==> src/rtl/dram_input_streamer.sv <==
// Streams packed compressed activations (data + index per lane) from DRAM to IARAM
// as lane-masked valid/ready beats, then pulses Stream_input_finish_PE once.
module dram_input_streamer #(
   parameter int LANES  = 4,
   parameter int DATA_W = 8,
   parameter int IDX_W  = 5,
   parameter int ADDR_W = 10,
   parameter int CNT_W  = 10
) (
   input  logic                      clk,
   input  logic                      rst,
   input  logic                      req_valid,
   output logic                      req_ready,
   input  logic [ADDR_W-1:0]         req_base_addr,
   input  logic [CNT_W-1:0]          req_num_data,
   output logic                      mem_rd_en,
   output logic [ADDR_W-1:0]         mem_rd_addr,
   input  logic [LANES*(DATA_W+IDX_W)-1:0] mem_rd_data,
   output logic                      dram_beat_valid,
   input  logic                      iaram_ready,
   output logic [LANES*DATA_W-1:0]   dram_data,
   output logic [LANES*IDX_W-1:0]    dram_indices,
   output logic [LANES-1:0]          dram_lane_valid,
   output logic                      Stream_input_finish_PE,
   output logic                      busy
);

   localparam int LW   = DATA_W + IDX_W;
   localparam int LC_W = $clog2(LANES + 1);
   localparam logic [CNT_W-1:0] LANES_C = CNT_W'(LANES);
   localparam logic [LC_W-1:0]  LANES_L = LC_W'(LANES);

   typedef enum logic [1:0] {IDLE, FETCH, DRAIN, FINISH} state_t;

   state_t              state_reg, state_next;
   logic [ADDR_W-1:0]   addr_reg;
   logic [CNT_W-1:0]    rem_reg;
   logic                inflight_reg;
   logic [LC_W-1:0]     inflight_lanes_reg;
   logic [1:0]          count_reg, count_next;
   logic                wr_ptr_reg, rd_ptr_reg;

   logic [LANES*DATA_W-1:0] fifo_data [2];
   logic [LANES*IDX_W-1:0]  fifo_idx  [2];
   logic [LANES-1:0]        fifo_mask [2];

   logic                    rd_en, push, pop, credit_ok;
   logic [LC_W-1:0]         issue_lanes;
   logic [LANES-1:0]        push_mask;
   logic [LANES*DATA_W-1:0] push_data;
   logic [LANES*IDX_W-1:0]  push_idx;

   // Lanes carried by the word about to be read: full, or whatever is left of N.
   assign issue_lanes = (rem_reg >= LANES_C) ? LANES_L : rem_reg[LC_W-1:0];

   assign push            = inflight_reg;
   assign dram_beat_valid = (count_reg != 2'd0);
   assign pop             = dram_beat_valid & iaram_ready;
   assign count_next      = count_reg + {1'b0, push} - {1'b0, pop};
   // Words buffered plus the one in flight must leave room for the new read.
   assign credit_ok = ({1'b0, count_reg} + {2'b0, inflight_reg}) < (3'd2 + {2'b0, pop});

   generate
      for (genvar gi = 0; gi < LANES; gi++) begin : g_lane
         logic [LW-1:0] lane_word;
         assign lane_word     = mem_rd_data[gi*LW +: LW];
         assign push_mask[gi] = (LC_W'(gi) < inflight_lanes_reg);
         assign push_data[gi*DATA_W +: DATA_W] = push_mask[gi] ? lane_word[DATA_W-1:0] : '0;
         assign push_idx[gi*IDX_W +: IDX_W]    = push_mask[gi] ? lane_word[LW-1:DATA_W] : '0;
      end
   endgenerate

   assign dram_data       = dram_beat_valid ? fifo_data[rd_ptr_reg] : '0;
   assign dram_indices    = dram_beat_valid ? fifo_idx[rd_ptr_reg]  : '0;
   assign dram_lane_valid = dram_beat_valid ? fifo_mask[rd_ptr_reg] : '0;
   assign mem_rd_en       = rd_en;
   assign mem_rd_addr     = addr_reg;

   always_comb begin
      state_next             = state_reg;
      rd_en                  = 1'b0;
      req_ready              = 1'b0;
      busy                   = 1'b1;
      Stream_input_finish_PE = 1'b0;
      case (state_reg)
         IDLE: begin
            req_ready = 1'b1;
            busy      = 1'b0;
            if (req_valid) begin
               state_next = (req_num_data == '0) ? FINISH : FETCH;
            end
         end
         FETCH: begin
            if (credit_ok) begin
               rd_en = 1'b1;
               if (rem_reg <= LANES_C) begin
                  state_next = DRAIN;
               end
            end
         end
         DRAIN: begin
            if (count_next == 2'd0) begin
               state_next = FINISH;
            end
         end
         FINISH: begin
            Stream_input_finish_PE = 1'b1;
            state_next             = IDLE;
         end
         default: state_next = IDLE;
      endcase
   end

   always_ff @(posedge clk) begin
      if (rst) begin
         state_reg          <= IDLE;
         addr_reg           <= '0;
         rem_reg            <= '0;
         inflight_reg       <= 1'b0;
         inflight_lanes_reg <= '0;
         count_reg          <= 2'd0;
         wr_ptr_reg         <= 1'b0;
         rd_ptr_reg         <= 1'b0;
      end else begin
         state_reg          <= state_next;
         inflight_reg       <= rd_en;
         inflight_lanes_reg <= issue_lanes;
         count_reg          <= count_next;
         if (state_reg == IDLE && req_valid) begin
            addr_reg <= req_base_addr;
            rem_reg  <= req_num_data;
         end else if (rd_en) begin
            addr_reg <= addr_reg + 1'b1;
            rem_reg  <= rem_reg - CNT_W'(issue_lanes);
         end
         if (push) begin
            wr_ptr_reg <= ~wr_ptr_reg;
         end
         if (pop) begin
            rd_ptr_reg <= ~rd_ptr_reg;
         end
      end
   end

   // Storage carries no reset; occupancy and pointers decide what is visible.
   always_ff @(posedge clk) begin
      if (push) begin
         fifo_data[wr_ptr_reg] <= push_data;
         fifo_idx[wr_ptr_reg]  <= push_idx;
         fifo_mask[wr_ptr_reg] <= push_mask;
      end
   end

endmodule

==> config.mk <==
export PLATFORM = ihp-sg13g2
export DESIGN_NAME = dram_input_streamer
export DESIGN_NICKNAME = d
export VERILOG_FILES = /design/src/rtl/dram_input_streamer.sv
export SDC_FILE = /design/constraint.sdc
export NUM_CORES = 1
export LEC_CHECK = 0
export ABC_AREA = 1
export ABC_CLOCK_PERIOD_IN_PS = 2900
export BUFFER_PORTS_ARGS = -buffer_cell sg13g2_buf_2
export CAP_MARGIN = 20
export CORE_ASPECT_RATIO = 1.4
export CORE_MARGIN = 20
export CORE_UTILIZATION = 42
export CTS_CLUSTER_DIAMETER = 40
export CTS_CLUSTER_SIZE = 7
export DETAILED_ROUTE_END_ITERATION = 16
export GPL_TIMING_DRIVEN = 1
export PLACE_DENSITY = 0.7
export SYNTH_ARGS = -nofsm -noshare
export SYNTH_HDL_FRONTEND = slang
export SYNTH_SLANG_ARGS = --single-unit
==> constraint.sdc <==
create_clock -name clk -period 2.9 [get_ports clk]
set_input_delay 0.29 -clock clk [delete_from_list [all_inputs] [get_ports clk]]
set_output_delay 0.29 -clock clk [all_outputs]
set_load 0.01 [all_outputs]
==> ihp-sg13g2_excerpts/config.mk <==
# Excerpt of ihp-sg13g2/config.mk
# A value set with ?= is a default, which the design's own settings replace.
export DONT_USE_CELLS += \
sg13g2_lgcp_1 \
sg13g2_sighold \
sg13g2_slgcp_1 \
sg13g2_dfrbp_2
export IO_PLACER_V ?= Metal2
export IO_PLACER_H ?= Metal3
export MIN_ROUTING_LAYER    ?= Metal2
export MAX_ROUTING_LAYER    ?= Metal5
==> ihp-sg13g2_excerpts/tech.lef <==
# Excerpt of ihp-sg13g2/lef/sg13g2_tech.lef
LAYER Metal2
  TYPE ROUTING ;
  DIRECTION VERTICAL ;
  PITCH 0.48 ;
  WIDTH 0.20 ;
END Metal2
LAYER Metal3
  TYPE ROUTING ;
  DIRECTION HORIZONTAL ;
  PITCH 0.42 ;
  WIDTH 0.20 ;
END Metal3
LAYER Metal4
  TYPE ROUTING ;
  DIRECTION VERTICAL ;
  PITCH 0.48 ;
  WIDTH 0.20 ;
END Metal4
LAYER Metal5
  TYPE ROUTING ;
  DIRECTION HORIZONTAL ;
  PITCH 0.42 ;
  WIDTH 0.20 ;
END Metal5
# Excerpt of ihp-sg13g2/lef/sg13g2_stdcell.lef
SITE CoreSite
  CLASS CORE ;
  SIZE 0.48 BY 3.78 ;
END CoreSite
==> ihp-sg13g2_excerpts/setRC.tcl <==
# Excerpt of ihp-sg13g2/setRC.tcl
# Resistance in kohm and capacitance in pF, per um of wire. Final timing uses extracted values instead.
set_layer_rc -layer Metal2 -resistance 2.53519E-03 -capacitance 1.69121E-04
set_layer_rc -layer Metal3 -resistance 1.54329E-03 -capacitance 1.82832E-04
set_layer_rc -layer Metal4 -resistance 6.31424E-04 -capacitance 1.66454E-04
set_layer_rc -layer Metal5 -resistance 6.84051E-04 -capacitance 8.57431E-05
set_wire_rc -signal -resistance 2.07259E-03 -capacitance 1.73072E-04
set_wire_rc -clock -resistance 2.48603E-03 -capacitance 1.44812E-04
==> ihp-sg13g2_excerpts/cells.lib <==
/* Excerpt of the cell library that the flow read, with its values unchanged. It holds, for a
   selection of cell families, the type with the most total area after synthesis of run 1. It also
   covers part of the worst setup path after layout of run 1. Delay tables are given for some arcs
   of that path, cut to the rows and columns near its slews and loads. Where several tables fit an
   arc's edges, the slowest sets its delay; tables that set no delay on this path are left out. The
   other tables are samples, cut to their first index points. Other cells, attributes and tables are
   omitted. */
/* ihp-sg13g2/lib/sg13g2_stdcell_typ_1p20V_25C.lib */
library (sg13g2_stdcell_typ_1p20V_25C) {
  delay_model : table_lookup;
  capacitive_load_unit (1,pf);
  leakage_power_unit : "1pW";
  time_unit : "1ns";
  voltage_unit : "1V";
  input_threshold_pct_fall : 50;
  input_threshold_pct_rise : 50;
  nom_temperature : 25;
  nom_voltage : 1.2;
  output_threshold_pct_fall : 50;
  output_threshold_pct_rise : 50;
  slew_lower_threshold_pct_fall : 20;
  slew_lower_threshold_pct_rise : 20;
  slew_upper_threshold_pct_fall : 80;
  slew_upper_threshold_pct_rise : 80;
  operating_conditions (sg13g2_stdcell_typ_1p20V_25C) {
    process : 1;
    temperature : 25;
    voltage : 1.2;
  }
  lu_table_template (TIMING_DELAY_7x7ds1) {
    variable_1 : input_net_transition;
    variable_2 : total_output_net_capacitance;
  }
  power_lut_template (passive_POWER_7x1ds1) {
    variable_1 : input_transition_time;
  }
  cell (sg13g2_a221oi_1) {
    area : 14.5152;
    cell_leakage_power : 157.856;
    pin (Y) {
      direction : "output";
      function : "!((A1*A2)+(B1*B2)+C1)";
      max_capacitance : 0.3;
      timing () {
        related_pin : "B2";
        timing_sense : negative_unate;
        timing_type : combinational;
        when : "(A1 * !A2 * B1 * !C1)";
        cell_rise (TIMING_DELAY_7x7ds1) {
          index_1 ("0.0966, 0.174");
          index_2 ("0.001, 0.0234, 0.039");
          values ( \
            "0.136267, 0.33759, 0.475176", \
            "0.157489, 0.364341, 0.502094" \
          );
        }
      }
    }
    pin (A1) {
      direction : "input";
      capacitance : 0.00296655;
    }
    pin (A2) {
      direction : "input";
      capacitance : 0.00300247;
    }
    pin (B1) {
      direction : "input";
      capacitance : 0.00292453;
    }
    pin (B2) {
      direction : "input";
      capacitance : 0.00302059;
    }
    pin (C1) {
      direction : "input";
      capacitance : 0.0028559;
    }
  }
  cell (sg13g2_buf_2) {
    area : 9.072;
    pin (X) {
      direction : "output";
      function : "A";
      max_capacitance : 0.6;
      timing () {
        related_pin : "A";
        timing_sense : positive_unate;
        timing_type : combinational;
        cell_rise (TIMING_DELAY_7x7ds1) {
          index_1 ("0.174, 0.3294");
          index_2 ("0.001, 0.0468");
          values ( \
            "0.117733, 0.190429", \
            "0.152792, 0.229717" \
          );
        }
      }
    }
    pin (A) {
      direction : "input";
      capacitance : 0.00261926;
    }
  }
  cell (sg13g2_dfrbpq_1) {
    area : 48.9888;
    cell_leakage_power : 510.516;
    pin (Q) {
      direction : "output";
      function : "IQ";
      max_capacitance : 0.3;
      timing () {
        related_pin : "CLK";
        timing_sense : non_unate;
        timing_type : rising_edge;
        cell_rise (TIMING_DELAY_7x7ds1) {
          index_1 ("0.0186, 0.0966");
          index_2 ("0.001, 0.0234, 0.039");
          values ( \
            "0.156312, 0.221556, 0.264872", \
            "0.193883, 0.259702, 0.303134" \
          );
        }
      }
    }
    pin (CLK) {
      direction : "input";
      capacitance : 0.00276968;
      internal_power () {
        rise_power (passive_POWER_7x1ds1) {
          index_1 ("0.0186, 0.0966, 0.174");
          values ( \
            "0.0110468, 0.0106605, 0.0106869" \
          );
        }
      }
    }
    pin (D) {
      direction : "input";
      capacitance : 0.00141962;
    }
    pin (RESET_B) {
      direction : "input";
      capacitance : 0.00508666;
    }
    ff (IQ,IQN) {
      clear : "RESET_B'";
      clocked_on : "CLK";
      next_state : "D";
    }
  }
  cell (sg13g2_inv_1) {
    area : 5.4432;
    pin (Y) {
      direction : "output";
      function : "!(A)";
      max_capacitance : 0.3;
      timing () {
        related_pin : "A";
        timing_sense : negative_unate;
        timing_type : combinational;
        cell_fall (TIMING_DELAY_7x7ds1) {
          index_1 ("0.0186, 0.0966");
          index_2 ("0.0234, 0.039, 0.0648");
          values ( \
            "0.0721482, 0.106608, 0.163526", \
            "0.11785, 0.155482, 0.21366" \
          );
        }
      }
    }
    pin (A) {
      direction : "input";
      capacitance : 0.00286745;
    }
  }
  cell (sg13g2_nand3_1) {
    area : 9.072;
    cell_leakage_power : 87.1848;
    pin (Y) {
      direction : "output";
      function : "!(A*B*C)";
      max_capacitance : 0.3;
    }
    pin (A) {
      direction : "input";
      capacitance : 0.00287977;
    }
    pin (B) {
      direction : "input";
      capacitance : 0.00300949;
    }
    pin (C) {
      direction : "input";
      capacitance : 0.00297917;
    }
  }
  cell (sg13g2_nor2_1) {
    area : 7.2576;
    cell_leakage_power : 82.9235;
    pin (Y) {
      direction : "output";
      function : "!(A+B)";
      max_capacitance : 0.3;
    }
    pin (A) {
      direction : "input";
      capacitance : 0.00304068;
    }
    pin (B) {
      direction : "input";
      capacitance : 0.00291906;
    }
  }
  cell (sg13g2_o21ai_1) {
    area : 9.072;
    cell_leakage_power : 126.64;
    pin (Y) {
      direction : "output";
      function : "!((A1+A2)*B1)";
      max_capacitance : 0.3;
    }
    pin (A1) {
      direction : "input";
      capacitance : 0.00337155;
    }
    pin (A2) {
      direction : "input";
      capacitance : 0.0033406;
    }
    pin (B1) {
      direction : "input";
      capacitance : 0.00320963;
    }
  }
}
# --- The excerpt's cells in the synthesized netlist of run 1 ---
synth_cells_by_type:
  columns: ["cell_type", "count", "total_area_um2"]
  rows:
  - ["dfrbpq_1", 143, 7005.4]
  - ["o21ai_1", 103, 934.4]
  - ["nor2_1", 97, 704.0]
  - ["a221oi_1", 44, 638.7]
  - ["nand3_1", 61, 553.4]
  - ["inv_1", 99, 538.9]
  - ["buf_2", 3, 27.2]
  - ["types not in the excerpt (24)", 283, 2585.4]
  - ["total", 833, 12987.4]

# --- Slew, load and delay along the final worst setup path of run 1 ---
# Extracted parasitics: loads include the wires, and delays are computed at the effective capacitance, not at the whole load.
layout_path_start:
  path_kind: "flip-flop to output port"
  launch_clock_arrival_ns: 0.3629
layout_path_arcs:
  columns: ["cell_type", "arc", "edges", "wire_delay_in_ns", "input_slew_ns", "load_pF", "cell_delay_ns", "out_arrival_ns"]
  rows:
  - ["dfrbpq_1", "CLK -> Q", "rise -> rise", 0.0000, 0.0255, 0.0196, 0.2139, 0.5768]
  - ["inv_1", "A -> Y", "rise -> fall", 0.0002, 0.0872, 0.0516, 0.1775, 0.7545]
  - ["buf_1", "A -> X", "fall -> fall", 0.0008, 0.1652, 0.0434, 0.2051, 0.9603]
  - ["buf_1", "A -> X", "fall -> fall", 0.0003, 0.1400, 0.0415, 0.1941, 1.1548]
  - ["a221oi_1", "B2 -> Y", "fall -> rise", 0.0001, 0.1338, 0.0094, 0.2229, 1.3777]
  - ["buf_2", "A -> X", "rise -> rise", 0.0002, 0.1844, 0.0168, 0.1451, 1.5230]
layout_path_end:
  arrival_ns: 1.5233
  required_ns: 2.6100
  path_slack_ns: 1.0867

==> impl_metrics.toml, run 1 <==
[status]
outcome = "finished with violations"
violations = "max-fanout violations"

[global_route]
antenna_found_initial = 0
gr-usage-all-layers_pct = 8.09
grt_pass1_wl_um = 43600
grt_max_degree = 17
grt_pass1_vias = 6646
grt_overflow = 0

[finish]
top_regs = "fifo_data: 64 flops, fifo_idx: 40 flops"
syn_to_final_growth_pct = 31.1
largest-register = "fifo_data"
fill_cells = 1737
diodes = 0
drive_gt1_share_pct = 17.1
largest_register_ffs = 64
final_nets = 1267

[clocking]
cts_hold_buf = 0
numCtsBuffers = 49
htreeDepth = 5
cts.sinks = 143
clk_pin_slew_ns = 0.03
cts_tree = "built"
clk_latency_ns = 0.37
clockBufferDepth = 3
ctsResizeCount = 0
post-cts-setup-buffers = 0
cts_root_buffer = "buf_8"

[setup_path]
worstPathRequired_ns = 2.61
path_class = "reg -> out"
crit_path_end_kind = "output port"
arrival_ns = 1.52
critPathLaunchType = "flop"
critPathMaxFanout = 8

[power]
p_per_area_mw_per_mm2 = 441
ir_drop_mv = 9.90
leakagePower_nw = 914

[timing]
fin_skew_ns = 0.00922
maxSlewViolCount = 0
fmax_mhz = 551
holdWs_ns = 0.0924
setup_viol = 0
fin_crit_ns = 1.81
slew-limit-headroom_pct = 83.7
worst_slew_pin_slew_ns = 0.410
fanout_violations = 1
grt_setup_unrepaired = "no"
hold_viol = 0
period_share_pct = 62.5
setup_tns_ns = 0

[route]
wl_per_cell_um = 23.3
vias = 6447
wl_metal2_um = 15100
wl_metal4_um = 677
firstDrtPassIters = 4
routed_via_density = 5.35
routed_wl_um = 28000
antenna_left = 0
wl_metal3_um = 12200
drc = 0
drtIter0Drc = 263

[synthesis]
ys_ff_latch = 143
synthMuxAreaShare_pct = 2.10
netlist_area_mm2 = 0.0130
syn_avg_cell_area_um2 = 15.6
synth-simple-area-share_pct = 19.1
ys_seq_area_share_pct = 53.9
synth_comb_area_leader = "simple AND/OR/NAND/NOR gates"
synth.distinct_cells = 31
yosys_warnings = 1
synth_compound_area_share_pct = 15.9
synth_xor_area_share_pct = 0.447
synthCells = 833

[hold_path]
hold_path.class = "in -> reg"

[die]
fp.dieH_um = 248
taps = 0
io-pin-count = 147
start_util_pct = 42.9
core-area_mm2 = 0.0303
rows = 54
die_w_um = 189
die_area_mm2 = 0.0468

[place]
gp_congestion = 0.556
portBuffers = 146
dp_hpwl_um = 21800

[job]
max_cap_violations = 0
synth_stat cells:
| cell | instances | area (µm²) |
|---|---|---|
| nor2b_1 | 36 | 327 |
| buf_2 | 3 | 27.2 |
| buf_4 | 2 | 29.0 |
| nor2_1 | 97 | 704 |
| nand2_2 | 3 | 32.7 |
| inv_1 | 99 | 539 |
| a21oi_1 | 47 | 426 |
| inv_4 | 1 | 10.9 |
| mux2_1 | 15 | 272 |
| nor3_2 | 2 | 32.7 |
| nand3_1 | 61 | 553 |
| and2_1 | 2 | 18.1 |
| o21ai_1 | 103 | 934 |
| nor2_2 | 1 | 10.9 |
| a221oi_1 | 44 | 639 |
| dfrbpq_1 | 143 | 7010 |
| nor4_1 | 2 | 21.8 |
| nand2_1 | 72 | 523 |
| a21o_1 | 3 | 38.1 |
| buf_8 | 2 | 47.2 |
| inv_2 | 1 | 7.26 |
| a22oi_1 | 3 | 32.5 |
| nand2b_1 | 5 | 45.4 |
| nand3b_1 | 1 | 12.7 |
| nand4_1 | 1 | 10.9 |
| xor2_1 | 1 | 14.5 |
| buf_1 | 57 | 414 |
| inv_8 | 1 | 18.1 |
| nor3_1 | 21 | 191 |
| tiehi | 1 | 7.26 |
| xnor2_1 | 3 | 43.5 |
critical path, stage by stage (launching register included):
cell and delay, ns:
dfrbpq_1 0.21, inv_1 0.18, buf_1 0.21, buf_1 0.19
a221oi_1 0.22, buf_2 0.15
metrics by stage:
stage / instance area [µm²] / util [%] / power [W] / instances / setup slack [ns]
after floorplan: 14000 / - / 0.00478 / 975 / 1.70
after global placement: 15400 / 51.0 / 0.00511 / 1140 / 1.21
after detailed placement: 15400 / 51.0 / 0.00516 / 1140 / 1.21
after CTS: 17000 / 56.2 / 0.00755 / 1204 / 1.03
after global routing: 17000 / 56.2 / 0.00787 / 1204 / 0.909
final: 17000 / 56.2 / 0.00752 / 1204 / 1.09
layout by cell type, fill, tap and decap left out:
cell / n
buf_1: 81
buf_2: 146
a22oi_1: 3
tiehi: 143
inv_8: 1
nor3_1: 21
a21oi_1: 47
nor3_2: 2
nand3b_1: 1
a21o_1: 3
buf_4: 2
nand4_1: 1
nor2_1: 97
a221oi_1: 44
mux2_1: 15
xnor2_1: 3
nor4_1: 2
nor2b_1: 36
xor2_1: 1
and2_1: 2
inv_4: 1
nand2b_1: 5
buf_16: 16
dfrbpq_1: 143
nor2_2: 1
inv_2: 1
nand2_2: 3
buf_8: 33
nand2_1: 72
o21ai_1: 103
nand3_1: 61
inv_1: 114
final timing paths:
check / from / endpoint / slack, ns / depth (start not counted)
max: count_reg[1]$_SDFF_PP0_ / dram_indices[9] / 1.09 / 5
min: mem_rd_data[4] / fifo_data[1][4]$_DFFE_PP_ / 0.09 / 3
max reg2reg: state_reg[0]$_SDFFE_PP0P_ / mem_rd_addr[5]$_SDFFE_PP0P_ / 1.24 / 10
min reg2reg: fifo_idx[1][19]$_DFFE_PP_ / fifo_idx[1][19]$_DFFE_PP_ / 0.29 / 2
cells by family (layout without fill, tap and decap cells):
group,count (synthesis),in the layout
flip-flops,143,143
AND/OR/NAND/NOR,304,304
buffers and inverters,166,395
XOR/XNOR,4,4
other,1,143
AO/OA/AOI/OAI,200,200
multiplexers,15,15
final cells by class:
| type | count | area, µm² | area share, % |
|---|---|---|---|
| sequential | 143 | 7010 | 41.1 |
| multi-input combinational | 523 | 4880 | 28.7 |
| timing repair buffer | 229 | 1940 | 11.4 |
| clock buffer | 49 | 1500 | 8.83 |
| tie | 143 | 1040 | 6.09 |
| inverter | 102 | 575 | 3.38 |
| clock inverter | 15 | 81.6 | 0.479 |
routing by layer:
layer	share of wire, %	GRT usage, %
Metal2	54	20.5
Metal3	44	12.7
Metal4	2.4	0.114
Metal5	0	0
power by group:
| part | internal, W | switching, W |
|---|---|---|
| Sequential | 0.00376 | 0.000220 |
| Clock | 0.00165 | 0.000715 |
| Combinational | 0.000485 | 0.000688 |
| Total | 0.00589 | 0.00162 |
Note: power is estimated with default switching activity, not from simulation.
==> run 2: changes to the inputs <==
--- a/config.mk
+++ b/config.mk
@@ -6,7 +6,7 @@
 export NUM_CORES = 1
 export LEC_CHECK = 0
 export ABC_AREA = 1
-export ABC_CLOCK_PERIOD_IN_PS = 2900
+export ABC_CLOCK_PERIOD_IN_PS = 1650
 export BUFFER_PORTS_ARGS = -buffer_cell sg13g2_buf_2
 export CAP_MARGIN = 20
 export CORE_ASPECT_RATIO = 1.4
@@ -16,7 +16,7 @@
 export CTS_CLUSTER_SIZE = 7
 export DETAILED_ROUTE_END_ITERATION = 16
 export GPL_TIMING_DRIVEN = 1
-export PLACE_DENSITY = 0.7
+export PLACE_DENSITY = 0.73
 export SYNTH_ARGS = -nofsm -noshare
 export SYNTH_HDL_FRONTEND = slang
 export SYNTH_SLANG_ARGS = --single-unit
==> constraint.sdc (replaced) <==
create_clock -name clk -period 1.65 [get_ports clk]
set_input_delay 0.165 -clock clk [delete_from_list [all_inputs] [get_ports clk]]
set_output_delay 0.165 -clock clk [all_outputs]
set_load 0.01 [all_outputs]
==> impl_metrics.toml, run 2 (synthesis results as in run 1) <==
[status]
outcome = "finished with violations"
violations = "max-fanout violations"

[setup_path]
r2r_end = "rem_reg[7]$_SDFFE_PP0P_"
critical_path.endpoint = "dram_lane_valid[1]"
reg2reg_slack_ns = 0.26
crit_cells = 6
critPathMaxFanout = 8
critical_path.most_common_cell = "buf_2"
critical_path.slowest_cell = "dfrbpq_1"
critPathMaxStageDelay_ns = 0.24
crit_path_end_kind = "output port"
worstPathRequired_ns = 1.48
crit_start = "count_reg[0]$_SDFF_PP0_"
critPathTopFamily = "buffers and inverters"
rr_worst_depth = 8
crit_chain = "inv_8 -> buf_2 -> buf_2 -> buf_2 -> a221oi_1 -> buf_2"
arrival_ns = 1.36
critPathLaunchType = "flop"
path_class = "reg -> out"
r2r-start = "state_reg[0]$_SDFFE_PP0P_"
cp_num_buf_inv = 5

[timing]
hold_viol = 0
setup_tns_ns = 0
fin_skew_ns = 0.00576
period_share_pct = 92.7
fanout_violations = 1
worst_slew_pin_slew_ns = 0.282
fin_crit_ns = 1.53
slew-limit-headroom_pct = 88.8
grt_setup_unrepaired = "no"
maxSlewViolCount = 0
fmax_mhz = 654
setup_viol = 0

[power]
ir_drop_mv = 5.54
leakagePower_nw = 889
power_w = 0.0133
p_per_area_mw_per_mm2 = 739

[clocking]
post-cts-setup-buffers = 0
htreeDepth = 5
cts.sinks = 143
numCtsBuffers = 49
cts_root_buffer = "buf_8"
cts_tree = "built"
clockBufferDepth = 3
clk_pin_slew_ns = 0.03
clk_latency_ns = 0.37

[finish]
drive_gt1_share_pct = 17.8
final_cell_mix = "buf_2 (160), tiehi (143), dfrbpq_1 (142)"
layout_commonest_cell = "buf_2"
fill_cells = 1621
largest-register = "fifo_data"
top_regs = "fifo_data: 64 flops, fifo_idx: 40 flops"
final_area_mm2 = 0.0180
syn_to_final_growth_pct = 38.3
final_util_pct = 59.3
final_nets = 1325
diodes = 0
largest_register_ffs = 64

[global_route]
grt_max_degree = 17
gr-usage-all-layers_pct = 8.20
grt_pass1_wl_um = 44600
grt_overflow = 0
grt_pass1_vias = 6905
antenna_found_initial = 0

[place]
placed_cell_area_mm2 = 0.0156
gp_congestion = 0.541
dp_hpwl_um = 21400
portBuffers = 146

[die]
core-area_mm2 = 0.0303
die_w_um = 189
io-pin-count = 147
die_area_mm2 = 0.0468
start_util_pct = 42.9
fp.dieH_um = 248
rows = 54
taps = 0

[route]
wl_metal2_um = 15600
vias = 6654
wl_metal3_um = 11600
wl_metal4_um = 814
firstDrtPassIters = 5
drtIter0Drc = 384
drc = 0
routed_via_density = 5.27
antenna_left = 0
wl_per_cell_um = 22.2
routed_wl_um = 28000

[job]
max_cap_violations = 0

[hold_path]
whs_path_depth = 3
hold_path.class = "in -> reg"
==> run 2: layout make-up <==
cell class | instances | area, µm² | area share [%]
Sequential cell | 143 | 7010 | 39.0
Multi-Input combinational cell | 523 | 4880 | 27.2
Timing Repair Buffer | 287 | 2870 | 16.0
Clock buffer | 49 | 1500 | 8.37
Tie cell | 143 | 1040 | 5.78
Inverter | 102 | 577 | 3.21
Clock inverter | 15 | 81.6 | 0.455
==> run 2: per-layer routing <==
layer	part of all wire [%]	global-route usage, %
Metal3	41	12.2
Metal4	2.9	0.210
Metal2	56	21.5
Metal5	0	0
==> run 2: repair_timing <==
action,4_1_cts,5_1_grt
pin swaps,1,1
setup endpoints to repair,3,32
gates resized for setup,1,7
hold endpoints to repair,84,0
hold buffers,47,0
==> run 2: report_power, final <==
group	total (W)	switching [W]	internal, W
sequential	0.00699	0.000382	0.00661
clock	0.00412	0.00123	0.00290
combinational	0.00215	0.00121	0.000940
==> run 2: worst min path at each step <==
stage / end / startpoint / slack [ns]
finish: mem_rd_addr[2]$_SDFFE_PP0P_ / req_base_addr[2] / 0.02
global route: mem_rd_addr[2]$_SDFFE_PP0P_ / req_base_addr[2] / 0.007
CTS: mem_rd_addr[2]$_SDFFE_PP0P_ / req_base_addr[2] / 0.006
detailed placement: flop / rd_ptr_reg$_SDFFE_PP0P_ / 0.28
global placement: flop / rd_ptr_reg$_SDFFE_PP0P_ / 0.27
floorplan: flop / rd_ptr_reg$_SDFFE_PP0P_ / 0.26
==> run 2: worst register-to-register path, delay by kind of cell, from the launching register on <==
family | cells | stage delay (ns)
simple gates | 4 | 0.59
compound gates | 1 | 0.11
buf+inv | 3 | 0.36
flops | 1 | 0.20
==> run 2: stage by stage <==
stage               hold WS (ns)  instances  worst slack, ns
floorplan                  0.263        975            0.500
global placement           0.269       1151            0.366
detailed placement         0.278       1151            0.300
CTS                      0.00623       1262          0.00394
global route             0.00737       1262          0.00949
finish                    0.0226       1262            0.120
==> run 3: changes to the inputs <==
--- a/config.mk
+++ b/config.mk
@@ -11,12 +11,12 @@
 export CAP_MARGIN = 20
 export CORE_ASPECT_RATIO = 1.4
 export CORE_MARGIN = 20
-export CORE_UTILIZATION = 42
+export CORE_UTILIZATION = 45
 export CTS_CLUSTER_DIAMETER = 40
 export CTS_CLUSTER_SIZE = 7
 export DETAILED_ROUTE_END_ITERATION = 16
 export GPL_TIMING_DRIVEN = 1
-export PLACE_DENSITY = 0.73
+export PLACE_DENSITY = 0.77
 export SYNTH_ARGS = -nofsm -noshare
 export SYNTH_HDL_FRONTEND = slang
 export SYNTH_SLANG_ARGS = --single-unit
==> impl_metrics.toml, run 3 (synthesis results as in run 1) <==
[status]
outcome = "finished with violations"
violations = "max-fanout violations"

[global_route]
grt_pass1_wl_um = 45700
metal3_usage_pct = 12.5
grt_use_metal4_pct = 0.293
antenna_found_initial = 0
grt_busiest_layer = "Metal2"
grt_overflow = 0
grt_max_degree = 17
grt_pass1_vias = 6938
grt_use_metal2_pct = 24.1
gr-usage-all-layers_pct = 8.88

[timing]
period_share_pct = 92.2
hold_viol = 0
holdWs_ns = 0.0202
worst_slew_pin_slew_ns = 0.309
grt_setup_unrepaired = "no"
setup_tns_ns = 0
fmax_mhz = 657
maxSlewViolCount = 0
fin_skew_ns = 0.0108
fin_crit_ns = 1.52
fanout_violations = 1
setup_viol = 0
slew-limit-headroom_pct = 87.7
final.setup.worst_slack_ns = 0.128

[setup_path]
crit_path_end_kind = "output port"
arrival_ns = 1.36
critPathLaunchType = "flop"
critPathMaxFanout = 8
worstPathRequired_ns = 1.48
path_class = "reg -> out"

[finish]
fill_cells = 1434
largest-register = "fifo_data"
largest_register_ffs = 64
diodes = 0
layout_commonest_cell = "buf_2"
syn_to_final_growth_pct = 38.7
regArea_mm2 = 0.00701
final_area_mm2 = 0.0180
drive_gt1_share_pct = 17.7
top_regs = "fifo_data: 64 flops, fifo_idx: 40 flops"
multi_input_area_mm2 = 0.00489
final_cell_mix = "buf_2 (157), tiehi (143), dfrbpq_1 (142)"
final_nets = 1333

[route]
firstDrtPassIters = 5
routed_via_density = 5.39
drc = 0
drtIter0Drc = 363
antenna_left = 0
wl_per_cell_um = 23.0
vias = 6839
routed_wl_um = 29200

[die]
rows = 52
core-area_mm2 = 0.0281
io-pin-count = 147
die_w_um = 184
start_util_pct = 46.2
taps = 0
die_area_mm2 = 0.0442
fp.dieH_um = 241

[hold_path]
hold_path.class = "in -> reg"

[place]
dp_hpwl_um = 21500
placed_cell_area_mm2 = 0.0156
portBuffers = 146
pre_cts_slack_ns = 0.203
gp_congestion = 0.570

[job]
max_cap_violations = 0

[clocking]
cts_tree = "built"
clockBufferDepth = 3
cts_root_buffer = "buf_8"
clk_latency_ns = 0.37
numCtsBuffers = 49
clk_pin_slew_ns = 0.03
htreeDepth = 5
cts.sinks = 143

[power]
ir_drop_mv = 10.4
leakagePower_nw = 754
p_per_area_mw_per_mm2 = 745
==> run 3: changes by cell type in the layout (fill, tap and decap cells not counted), sizes merged <==
cell,previous run,this run
buf,289,297
==> run 3: worst paths after layout <==
| path | end | startpoint | slack, ns | depth (start not counted) |
|---|---|---|---|---|
| worst min-delay path | mem_rd_addr[6]$_SDFFE_PP0P_ | req_base_addr[6] | 0.02 | 3 |
| worst min register to register | flop | rd_ptr_reg$_SDFFE_PP0P_ | 0.28 | 1 |
| worst max register to register | rem_reg[9]$_SDFFE_PP0P_ | state_reg[0]$_SDFFE_PP0P_ | 0.13 | 8 |
| worst max-delay path | dram_data[19] | count_reg[1]$_SDFF_PP0_ | 0.13 | 5 |
==> run 3: per-layer routing <==
metal | share of wire [%] | wire length (µm) | vias to the layer above
Metal4 | 3.6 | 1060 | 2
Metal3 | 41 | 11800 | 166
Metal2 | 56 | 16300 | 3057
Metal5 | 0.0069 | 2 | -
Metal1 | - | - | 3614
==> run 3: through the flow <==
stage | utilization (%) | cells | total power, W
2_1_floorplan | - | 975 | 0.00840
3_3_place_gp | 55.4 | 1157 | 0.00902
3_5_place_dp | 55.4 | 1157 | 0.00913
4_1_cts | 63.8 | 1267 | 0.0134
5_1_grt | 64.1 | 1270 | 0.0140
6_report | 64.1 | 1270 | 0.0134
==> run 3: worst max-delay path, stage by stage (launching register included) <==
cell and delay [ns]:
dfrbpq_1 0.22, inv_2 0.11, buf_2 0.16, buf_1 0.16, a221oi_1 0.21, buf_2 0.14
==> run 3: power by group <==
group	switching, W	internal, W
Sequential	0.000412	0.00661
Combinational	0.00129	0.000945
Clock	0.00127	0.00290
Total	0.00297	0.0105
==> run 3: cell type report <==
class	instances	area share (%)
Sequential cell	143	38.9
Multi-Input combinational cell	523	27.2
Timing Repair Buffer	295	16.2
Clock buffer	49	8.35
Tie cell	143	5.76
Inverter	102	3.20
Clock inverter	15	0.453
==> run 3: timing repair <==
item / in CTS / in global routing
endpoints found under the setup margin: 22 / 23
resized for setup: 7 / 13
pin swaps: 0 / 2
hold buffers: 46 / 1
setup buffers: 0 / 2
endpoints found under the hold margin: 79 / 1
